### config.mk
export PLATFORM = asap7
export DESIGN_NAME = id_ex_hazard_stage
export DESIGN_NICKNAME = d
export VERILOG_FILES = /design/src/rtl/id_ex_hazard_stage.sv
export SDC_FILE = /design/constraint.sdc
export NUM_CORES = 1
export LEC_CHECK = 0
export BUFFER_PORTS_ARGS = -buffer_cell BUFx2_ASAP7_75t_R
export CAP_MARGIN = 15
export CORE_MARGIN = 3
export CORE_UTILIZATION = 45
export CORNER = BC
export DETAILED_ROUTE_END_ITERATION = 7
export PLACE_DENSITY = 0.84
export SLEW_MARGIN = 20
export SYNTH_ARGS = -nofsm -noshare
export SYNTH_HDL_FRONTEND = slang
export SYNTH_SLANG_ARGS = --single-unit
export TNS_END_PERCENT = 1
### constraint.sdc
# times in ps, capacitances in fF
create_clock -name clk -period 230 [get_ports clk]
set_clock_uncertainty 20 [all_clocks]
set_input_delay 46 -clock clk [delete_from_list [all_inputs] [get_ports clk]]
set_output_delay 46 -clock clk [all_outputs]
set_load 0.5 [all_outputs]
### src/rtl/id_ex_hazard_stage.sv
// ID/EX pipeline register with load-use hazard detection,
// bubble injection, flush/hold handling and a stall counter.
module id_ex_hazard_stage #(
    parameter int NBits   = 32,
    parameter int RegBits = 5,
    parameter int CntBits = 16
) (
    input  logic               clk,
    input  logic               reset,
    input  logic               in_Hold,
    input  logic               in_Flush,
    input  logic               id_Valid,
    input  logic [RegBits-1:0] id_Rs,
    input  logic [RegBits-1:0] id_Rt,
    input  logic [RegBits-1:0] id_WriteRegister,
    input  logic [15:0]        id_Ctrl,
    input  logic [NBits-1:0]   id_ReadData1,
    input  logic [NBits-1:0]   id_ReadData2,
    input  logic [NBits-1:0]   id_InmmediateExtend,
    input  logic [NBits-1:0]   id_ShamtExtend,
    input  logic [NBits-1:0]   id_PCPlus4,
    output logic               ex_Valid,
    output logic [15:0]        ex_Ctrl,
    output logic [RegBits-1:0] ex_Rs,
    output logic [RegBits-1:0] ex_Rt,
    output logic [RegBits-1:0] ex_WriteRegister,
    output logic [NBits-1:0]   ex_ReadData1,
    output logic [NBits-1:0]   ex_ReadData2,
    output logic [NBits-1:0]   ex_InmmediateExtend,
    output logic [NBits-1:0]   ex_ShamtExtend,
    output logic [NBits-1:0]   ex_PCPlus4,
    output logic               Stall,
    output logic [CntBits-1:0] StallCount
);

    localparam int MemReadBit = 7;

    typedef struct packed {
        logic               valid;
        logic [15:0]        ctrl;
        logic [RegBits-1:0] rs;
        logic [RegBits-1:0] rt;
        logic [RegBits-1:0] wr;
        logic [NBits-1:0]   rd1;
        logic [NBits-1:0]   rd2;
        logic [NBits-1:0]   imm;
        logic [NBits-1:0]   shamt;
        logic [NBits-1:0]   pc4;
    } ex_t;

    ex_t               ex_q, ex_d;
    logic [CntBits-1:0] cnt_q, cnt_d;
    logic              hazard;

    always_comb begin
        hazard = ex_q.valid
               & ex_q.ctrl[MemReadBit]
               & (ex_q.wr != '0)
               & id_Valid
               & ((ex_q.wr == id_Rs) | (ex_q.wr == id_Rt));
    end

    assign Stall = hazard & ~in_Flush;

    always_comb begin
        ex_d  = ex_q;
        cnt_d = cnt_q;
        if (!in_Hold) begin
            ex_d.rs    = id_Rs;
            ex_d.rt    = id_Rt;
            ex_d.wr    = id_WriteRegister;
            ex_d.rd1   = id_ReadData1;
            ex_d.rd2   = id_ReadData2;
            ex_d.imm   = id_InmmediateExtend;
            ex_d.shamt = id_ShamtExtend;
            ex_d.pc4   = id_PCPlus4;
            if (in_Flush) begin
                ex_d.valid = 1'b0;
                ex_d.ctrl  = '0;
            end else if (hazard) begin
                ex_d.valid = 1'b0;
                ex_d.ctrl  = '0;
                if (cnt_q != '1) begin
                    cnt_d = cnt_q + 1'b1;
                end
            end else begin
                ex_d.valid = id_Valid;
                ex_d.ctrl  = id_Valid ? id_Ctrl : 16'h0;
            end
        end
    end

    always_ff @(posedge clk) begin
        if (!reset) begin
            ex_q  <= '0;
            cnt_q <= '0;
        end else begin
            ex_q  <= ex_d;
            cnt_q <= cnt_d;
        end
    end

    assign ex_Valid            = ex_q.valid;
    assign ex_Ctrl             = ex_q.ctrl;
    assign ex_Rs               = ex_q.rs;
    assign ex_Rt               = ex_q.rt;
    assign ex_WriteRegister    = ex_q.wr;
    assign ex_ReadData1        = ex_q.rd1;
    assign ex_ReadData2        = ex_q.rd2;
    assign ex_InmmediateExtend = ex_q.imm;
    assign ex_ShamtExtend      = ex_q.shamt;
    assign ex_PCPlus4          = ex_q.pc4;
    assign StallCount          = cnt_q;

endmodule

==> flow_summary.json, run 1 <==
{
  "status": "finished with violations",
  "violations": "negative setup slack",
  "synth_cell_types": 31,
  "clock_sinks": 208,
  "path_cells": "XNOR2x2, OR5x1, AO21x2, NOR2x1, BUFx3",
  "numCtsBuffers": 25,
  "start_util_pct": 46.05,
  "place_hpwl_mm": 3.197,
  "die_h_um": 22.55,
  "clk_pin_slew_worst_paths_ps": 16,
  "rsz0062_at_grt": "true",
  "vias": 13850,
  "grt_max_degree": 93,
  "synth-seq-cells": 208,
  "vias_per_cell": 6.668,
  "drive_above_1_share_pct": 66.07,
  "drtIter0Drc": 444,
  "clkPwrFrac_pct": 33.4,
  "die_area_um2": 508.5,
  "wl_mm": 5.684,
  "critPathKind": "reg2out",
  "combPwrFrac_pct": 22.0,
  "ir_drop_mv": 14.48,
  "grt_use_total_pct": 10.44,
  "clk_latency_ps": 74,
  "synth_top_cell_by_area": "DFFHQNx1",
  "drc": 0,
  "placed_area_um2": 155.1,
  "final.setup.tns_ps": -344.3,
  "synth_area_um2": 123.3,
  "hp-class": "in2reg",
  "cp-start-kind": "flop",
  "place_ws_ps": -17.09,
  "fin_crit_sh_pct": 131.1,
  "final_net_count": 2135,
  "max_cap_violations": 0,
  "chipWidth_um": 22.55,
  "overflow": 0,
  "cts_tree": "done",
  "crit_fanout": 4,
  "internal_power_mw": 2.527,
  "ctsLongestPathBuffers": 3,
  "ant_nets": 0,
  "hold_viol_final": 0,
  "port_buffers": 404,
  "htreeDepth": 1,
  "setup_slack_ps": -71.46,
  "num_io_pins": 405,
  "seq_area_frac_synth_pct": 49.21,
  "worst_pin_slew_ps": 148.9,
  "root_buffer": "BUFx4",
  "cpPeakStageDelay_ps": 51,
  "fin_area_um2": 204.9,
  "syn-instance-count": 946,
  "avgSynthCellArea_um2": 0.1303,
  "worst_ep_arrival_time_ps": 235,
  "wl_m3_mm": 2.709,
  "yosysWarnings": 1,
  "gp_routability_congestion": 0.5416,
  "seqPwrFrac_pct": 44.6,
  "slew_headroom_pct": 53.46,
  "max_freq_mhz": 3317,
  "avgRoutedWirePerCell_um": 2.737,
  "first_global_vias": 11160,
  "coreArea_um2": 267.7,
  "synth_top_area_share_pct": 49.21,
  "drv_slew": 0,
  "wl_m4_mm": 1.005,
  "antennaDiodeCount": 0,
  "leakage_nw": 124.6,
  "first_pass_iters": 4,
  "synth_nets": 1142,
  "critical_path_required_ps": 164,
  "finalCriticalPeriod_ps": 301.5,
  "switchingPower_uw": 880.3,
  "wirelength_m2_mm": 1.532,
  "p_sw_share_pct": 25.83,
  "setup_viol": 27,
  "power_density_nw_per_um2": 16630,
  "crit_slowest_cell": "DFFHQNx1",
  "endpoint_kind": "output port",
  "synth_area_leaders": "DFFHQNx1 49%, OA211x2 17%, NAND2x1 12%",
  "grt_first_pass_wirelength_mm": 6.649,
  "rows": 60,
  "synthToLayoutAreaGrowth_pct": 66.25
}
synth_stat cells:
cell      number
OA21x2         1
OAI21x1        1
AOI221x1       1
AO21x2         1
AND4x2         1
AND5x1         6
OR2x2          3
AO21x1        10
OR4x1          6
OR2x4          2
AO32x1        16
AOI211x1       2
OR3x1         12
DFFHQNx1     208
AO31x2         4
XNOR2x2        8
INVx1        214
AOI21x1        4
BUFx6f         3
NOR2x1         5
BUFx3          2
XNOR2x1        2
NOR3x1         2
AND3x1         6
BUFx2         63
AND2x2         5
NAND2x1      175
OR4x2          2
OR5x1          3
OA211x2      177
AO221x2        1
flip-flops by register name, indices dropped and copies added (netlist names), 16 cells and up:
register and count:
StallCount 16, ex_ShamtExtend 32, ex_ReadData2 32, ex_InmmediateExtend 32
ex_PCPlus4 32, ex_Ctrl 16, ex_ReadData1 32
final timing paths:
| path | start | to | slack (ps) | cells after the start |
|---|---|---|---|---|
| setup reg to reg | ex_WriteRegister[2] | ex_Ctrl[5] | -16 | 7 |
| setup / recovery | ex_WriteRegister[1] | Stall | -71 | 5 |
| hold / removal | id_Ctrl[8] | ex_Ctrl[8] | 2 | 5 |
| hold reg to reg | StallCount[15] | StallCount[15] | 20 | 1 |
logic make-up (layout without fill, tap and decap cells):
logic type	count (synthesis)	in the layout	synth area share, %
buffers and inverters	282	1293	11.82
DFF	208	208	49.21
xor gates and xnor gates	10	10	1.325
AOI/OAI and AO/OA	218	218	20.95
and+or+nand+nor	228	228	16.70
power by group through the flow:
stage	registers (mW)	logic, mW	clock network (mW)
2_1_floorplan	1.54	0.262	0
3_3_place_gp	1.55	0.464	0
3_5_place_dp	1.55	0.468	0
4_1_cts	1.51	0.593	1.13
5_1_grt	1.52	0.775	1.18
6_report	1.52	0.749	1.14
placed cells by master (no fill, tap or decap), types with 8 or more instances in the layout:
cell and count:
BUFx8 23, AO21x1 9, OA211x2 177, INVx1 210, DFFHQNx1 205, NAND2x1 175
BUFx2 994, BUFx6f 8, XNOR2x2 8, OR3x1 12, AO32x1 16, BUFx3 38
BUFx4f 10
repair_timing:
action | in CTS | in global routing
hold endpoints to repair | 197 | 107
setup buffers | 3 | 1
gates resized for setup | 4 | 13
hold buffers | 299 | 289
endpoints found under the setup margin | 26 | 32
pin swaps | 22 | 5
routing by layer:
metal | up-vias | part of all wire (%) | track usage (%)
M6 | 0 | 0 | 0
M1 | 5057 | - | -
M2 | 7087 | 27 | 17.78
M7 | - | 0 | 0
M4 | 286 | 18 | 8.521
M5 | 2 | 7.7 | 5.081
M3 | 1417 | 48 | 20.16
through the flow:
step | util (%) | hold slack (ps) | cells | power, mW
detailed placement | 57.94 | 19.56 | 1440 | 2.018
floorplan | - | 17.20 | 946 | 1.806
global route | 76.55 | -0.3323 | 2077 | 3.474
global placement | 57.94 | 19.14 | 1440 | 2.012
CTS | 68.47 | -29.10 | 1787 | 3.230
finish | 76.55 | 2.391 | 2077 | 3.407
critical path: cells and delay by family, from the launching register on:
family                    cells  cell delay (ps)
and+or+nand+nor               2               44
xor gates and xnor gates      1               30
buffers and inverters         1               13
AOI/OAI and AO/OA             1               24
DFF                           1               51
cell type report:
class	count	area, µm²
sequential	208	60.70
multi-input combinational	456	48.23
clock inverter	2	0.1750
fill	833	62.77
timing repair buffer	1034	76.98
tap	120	3.499
inverter	214	9.433
clock buffer	43	5.905
No activity file was read; power rests on OpenSTA's default activity.
==> run 2, diff against run 1 <==
CORE_UTILIZATION = 53   (was 45)
PLACE_DENSITY = 0.93   (was 0.84)
clock period = 385 ps   (was 230 ps; I/O delays follow)
==> run 2 against run 1 <==
Global-route usage shrank 0.40 points. Utilization down 5.7 points. Register-to-register slack gained 140 ps. Setup slack improved by 110 ps. Die area shrank 11%. The run now ends clean. Sequential cell count is the same. Clock power is 42% lower. Largest cell class is now sequential cells.
==> flow_summary.json, run 2 (synthesized netlist as in run 1, its figures left out) <==
{
  "drive_above_1_share_pct": 50.19,
  "root_buffer": "BUFx4",
  "worst_r2r_endpoint": "ex_Ctrl[13]",
  "rsz0062_at_grt": "false",
  "place_hpwl_mm": 3.206,
  "antennaDiodeCount": 0,
  "chipWidth_um": 21.25,
  "drtIter0Drc": 447,
  "rows": 55,
  "crit_fanout": 5,
  "clk_latency_ps": 72,
  "htreeDepth": 1,
  "cts_hold_buf": 15,
  "leakage_nw": 95.08,
  "die_area_um2": 451.6,
  "whs_path_depth": 2,
  "worst_ep_arrival_time_ps": 250,
  "ir_drop_mv": 5.298,
  "wl_mm": 3.988,
  "fillCellCount": 949,
  "endpoint_kind": "output port",
  "final_net_count": 1531,
  "numCtsBuffers": 24,
  "vias_per_cell": 6.776,
  "vias": 9900,
  "path_delay_family": "flip-flops",
  "grt_use_total_pct": 10.03,
  "first_global_vias": 9406,
  "hp-class": "in2reg",
  "gp_routability_congestion": 0.5647,
  "drc": 0,
  "grt_first_pass_wirelength_mm": 5.650,
  "max_freq_mhz": 2884,
  "path_cells": "XNOR2x2, OR5x1, AO21x1, NOR2x1, BUFx2",
  "ant_nets": 0,
  "layout_commonest_cell": "BUFx2",
  "worstReg2RegStart": "ex_WriteRegister[4]",
  "finalCriticalPeriod_ps": 346.8,
  "cts_tree": "done",
  "reg2regPathDepth": 6,
  "cts_resized": 0,
  "die_h_um": 21.25,
  "place_ws_ps": 83.30,
  "ctsLongestPathBuffers": 3,
  "cp-start-kind": "flop",
  "synthToLayoutAreaGrowth_pct": 29.47,
  "clock_sinks": 208,
  "max_cap_violations": 0,
  "coreArea_um2": 225.3,
  "min_to": "ex_ReadData2[26]",
  "cpPeakStageDelay_ps": 55,
  "critical_path_required_ps": 288,
  "critPathKind": "reg2out",
  "finish.utilization_pct": 70.82,
  "setup_slack_ps": 38.23,
  "hold_path_startpoint": "id_ReadData2[26]",
  "setup_viol": 0,
  "drv_slew": 0,
  "grt_max_degree": 107,
  "mostFrequentLayoutCells": "427 x BUFx2, 214 x INVx1, 208 x DFFHQNx1, 177 x OA211x2, 175 x NAND2x1",
  "fin_crit_sh_pct": 90.07,
  "overflow": 0,
  "start_util_pct": 54.70,
  "final.setup.tns_ps": 0,
  "slew_headroom_pct": 21.52,
  "hold_viol_final": 0,
  "r2r_setup_slack_ps": 122,
  "power_density_nw_per_um2": 11590,
  "postCtsSetupBuffers": 0,
  "port_buffers": 404,
  "avgRoutedWirePerCell_um": 2.730,
  "clk_pin_slew_worst_paths_ps": 13,
  "num_io_pins": 405,
  "first_pass_iters": 4,
  "worst_pin_slew_ps": 251.1,
  "status": "finished, final reports clean",
  "critPathBufInv": 1,
  "crit_slowest_cell": "DFFHQNx1"
}
## run 2: worst max path at each step
| stage | slack, ps | to | start | depth (start not counted) |
|---|---|---|---|---|
| CTS | 39 | Stall | ex_WriteRegister[4] | 5 |
| global route | 31 | Stall | ex_WriteRegister[4] | 5 |
| global placement | 84 | Stall | id_Rt[0] | 6 |
| floorplan | 103 | Stall | id_Rs[1] | 5 |
| detailed placement | 83 | Stall | id_Rt[0] | 6 |
| finish | 38 | Stall | ex_WriteRegister[4] | 5 |
## run 2: area by class of cell
cell class | instances | area, µm² | area share [%]
flip-flops and latches | 208 | 60.65 | 38.01
well taps | 110 | 3.208 | 2.010
inverters | 214 | 9.360 | 5.866
clock buffers | 41 | 5.905 | 3.700
repair buffers | 431 | 32.09 | 20.11
clock inverters | 1 | 0.3208 | 0.2010
multi-input cells | 456 | 48.04 | 30.11
## run 2: layer usage
| layer | routed length (µm) | up-vias | track usage, % |
|---|---|---|---|
| M2 | 1129 | 4970 | 17.41 |
| M1 | - | 3846 | - |
| M4 | 891 | 234 | 10.02 |
| M3 | 1554 | 850 | 16.85 |
| M7 | 0 | - | 0 |
| M6 | 0 | 0 | 0 |
| M5 | 412 | 0 | 6.069 |
## run 2: metrics by stage
| stage | cell area, µm² | cells | power (mW) | hold WS, ps |
|---|---|---|---|---|
| 2_1_floorplan | 123.3 | 946 | 1.079 | 17.20 |
| 3_3_place_gp | 152.1 | 1402 | 1.195 | 18.56 |
| 3_5_place_dp | 152.1 | 1402 | 1.201 | 20.24 |
| 4_1_cts | 159.4 | 1459 | 1.851 | 0.01876 |
| 5_1_grt | 159.6 | 1461 | 1.897 | 0.02112 |
| 6_report | 159.6 | 1461 | 1.850 | 4.849 |
## run 2: report_power, final
part / internal (mW) / leakage (nW) / switching, mW
registers: 0.866 / 33.4 / 0.0377
clock network: 0.377 / 5.00 / 0.289
logic: 0.165 / 56.6 / 0.115
total: 1.41 / 95.1 / 0.442
==> run 3, diff against run 2 <==
GPL_TIMING_DRIVEN = 0   (was not set)
==> run 3 against run 2 <==
Clock power grew 3%. Worst hold slack lost 0.21 ps. Final cell count up 3.9%. Sequential share of layout area down 0.85 points. Die area is the same. Register-to-register slack gained 17 ps. Highest routed layer is now M6. Setup slack got worse by 17 ps. Sequential cell count stayed put. Critical path depth up 1. Cell area grew 2.3%. Routed wire length rose by 6.4%. Via count increased by 6.5%.
==> flow_summary.json, run 3 (synthesized netlist as in run 1, its figures left out) <==
{
  "r2r_setup_slack_ps": 140,
  "chipWidth_um": 21.25,
  "leakage_nw": 97.42,
  "finalCriticalPeriod_ps": 363.3,
  "critical_path_required_ps": 288,
  "wl_mm": 4.245,
  "final.setup.tns_ps": 0,
  "switchingPower_uw": 450.9,
  "start_util_pct": 54.70,
  "clkPwrFrac_pct": 36.6,
  "slew_headroom_pct": 85.63,
  "drtIter0Drc": 285,
  "drive_above_1_share_pct": 52.20,
  "drv_slew": 0,
  "cts_resized": 0,
  "path_cells": "XNOR2x2, OR5x1, AO21x1, BUFx6f, NOR2x1, BUFx2",
  "first_pass_iters": 4,
  "rows": 55,
  "placed_area_um2": 155.8,
  "setup_viol": 0,
  "hold_viol_final": 0,
  "power_density_nw_per_um2": 11500,
  "grt_max_degree": 13,
  "antennaDiodeCount": 0,
  "cp-start-kind": "flop",
  "gp_routability_congestion": 0.5959,
  "die_area_um2": 451.6,
  "crit_fanout": 10,
  "crit_slowest_cell": "DFFHQNx1",
  "cts_tree": "done",
  "max_cap_violations": 0,
  "numCtsBuffers": 24,
  "wirelength_m2_mm": 1.163,
  "worst_pin_slew_ps": 45.99,
  "endpoint_kind": "output port",
  "fin_cells": 1518,
  "top_layer_used": "M6",
  "grt_use_total_pct": 10.71,
  "drc": 0,
  "worst_ep_arrival_time_ps": 266,
  "clk_latency_ps": 72,
  "internal_power_mw": 1.426,
  "wl_m4_um": 985,
  "max_freq_mhz": 2752,
  "synthToLayoutAreaGrowth_pct": 32.42,
  "hold_path_startpoint": "id_ReadData1[26]",
  "postCtsSetupBuffers": 0,
  "htreeDepth": 1,
  "final_net_count": 1587,
  "combPwrFrac_pct": 15.3,
  "placed_cells": 1459,
  "hp-class": "in2reg",
  "critPathKind": "reg2out",
  "rsz0062_at_grt": "false",
  "worstReg2RegStart": "ex_WriteRegister[4]",
  "overflow": 0,
  "port_buffers": 403,
  "root_buffer": "BUFx4",
  "ir_drop_mv": 4.524,
  "num_io_pins": 405,
  "coreArea_um2": 225.3,
  "critPathBufInv": 2,
  "clk_pin_slew_worst_paths_ps": 12,
  "avgRoutedWirePerCell_um": 2.796,
  "fin_crit_sh_pct": 94.37,
  "p_sw_share_pct": 24.02,
  "vias_per_cell": 6.948,
  "vias": 10550,
  "cpPeakStageDelay_ps": 53,
  "first_global_vias": 9730,
  "cp-startpoint": "ex_WriteRegister[4]",
  "status": "finished, final reports clean",
  "seqPwrFrac_pct": 48.1,
  "wl_m3_mm": 1.690,
  "place_hpwl_mm": 3.458,
  "fin_area_um2": 163.2,
  "clock_sinks": 208,
  "path_delay_family": "flip-flops",
  "ant_nets": 0,
  "mostFrequentLayoutCells": "490 x BUFx2, 214 x INVx1, 208 x DFFHQNx1, 177 x OA211x2, 175 x NAND2x1",
  "layout_commonest_cell": "BUFx2",
  "grt_first_pass_wirelength_mm": 6.009,
  "die_h_um": 21.25,
  "ctsLongestPathBuffers": 3
}
-- run 3: path summary, 6_finish.rpt --
check	end	depth (start not counted)
max	Stall	6
min reg2reg	StallCount[15]	1
min	ex_ReadData1[26]	2
max reg2reg	StallCount[7]	6
-- run 3: power groups by stage --
stage          clock network, mW  logic [mW]  registers (mW)
2_1_floorplan                  0       0.157           0.922
3_3_place_gp                   0       0.281           0.925
3_5_place_dp                   0       0.284           0.927
4_1_cts                    0.686       0.289           0.904
5_1_grt                    0.713       0.302           0.905
6_report                   0.686       0.287           0.903
-- run 3: timing repair --
action	in CTS	in global routing
hold buffers	16	0
endpoints found under the hold margin	16	0
endpoints found under the setup margin	0	0
-- run 3: per-layer routing --
metal  track usage, %  vias to the layer above
M7                  0                        -
M6                  0                        0
M5              5.860                        2
M4              10.45                      247
M3              18.65                     1024
M2              18.59                     5313
M1                  -                     3961
-- run 3: metrics by stage --
| step | utilization, % | power (mW) | setup WS [ps] | hold slack, ps |
|---|---|---|---|---|
| after floorplan | - | 1.079 | 103.1 | 17.20 |
| after global placement | 69.16 | 1.206 | 66.57 | 18.73 |
| after detailed placement | 69.16 | 1.211 | 65.45 | 19.69 |
| after CTS | 72.44 | 1.879 | 23.99 | 2.990 |
| after global routing | 72.44 | 1.921 | 15.06 | 0.6772 |
| final | 72.44 | 1.877 | 21.68 | 4.637 |
-- run 3: area by class of cell --
cell class	count	area (µm²)
flip-flops and latches	208	60.65
multi-input cells	456	48.04
clock inverters	1	0.07290
inverters	214	9.360
fillers	1010	62.11
clock buffers	42	6.138
well taps	110	3.208
plain buffers	68	5.205
repair buffers	419	30.55
-- run 3: worst reg2reg max path, stage by stage (launching register included) --
cell and delay, ps:
DFFHQNx1 53, XNOR2x2 31, OR5x1 42, AO21x1 24
BUFx6f 17, OR4x1 32, AO21x2 20
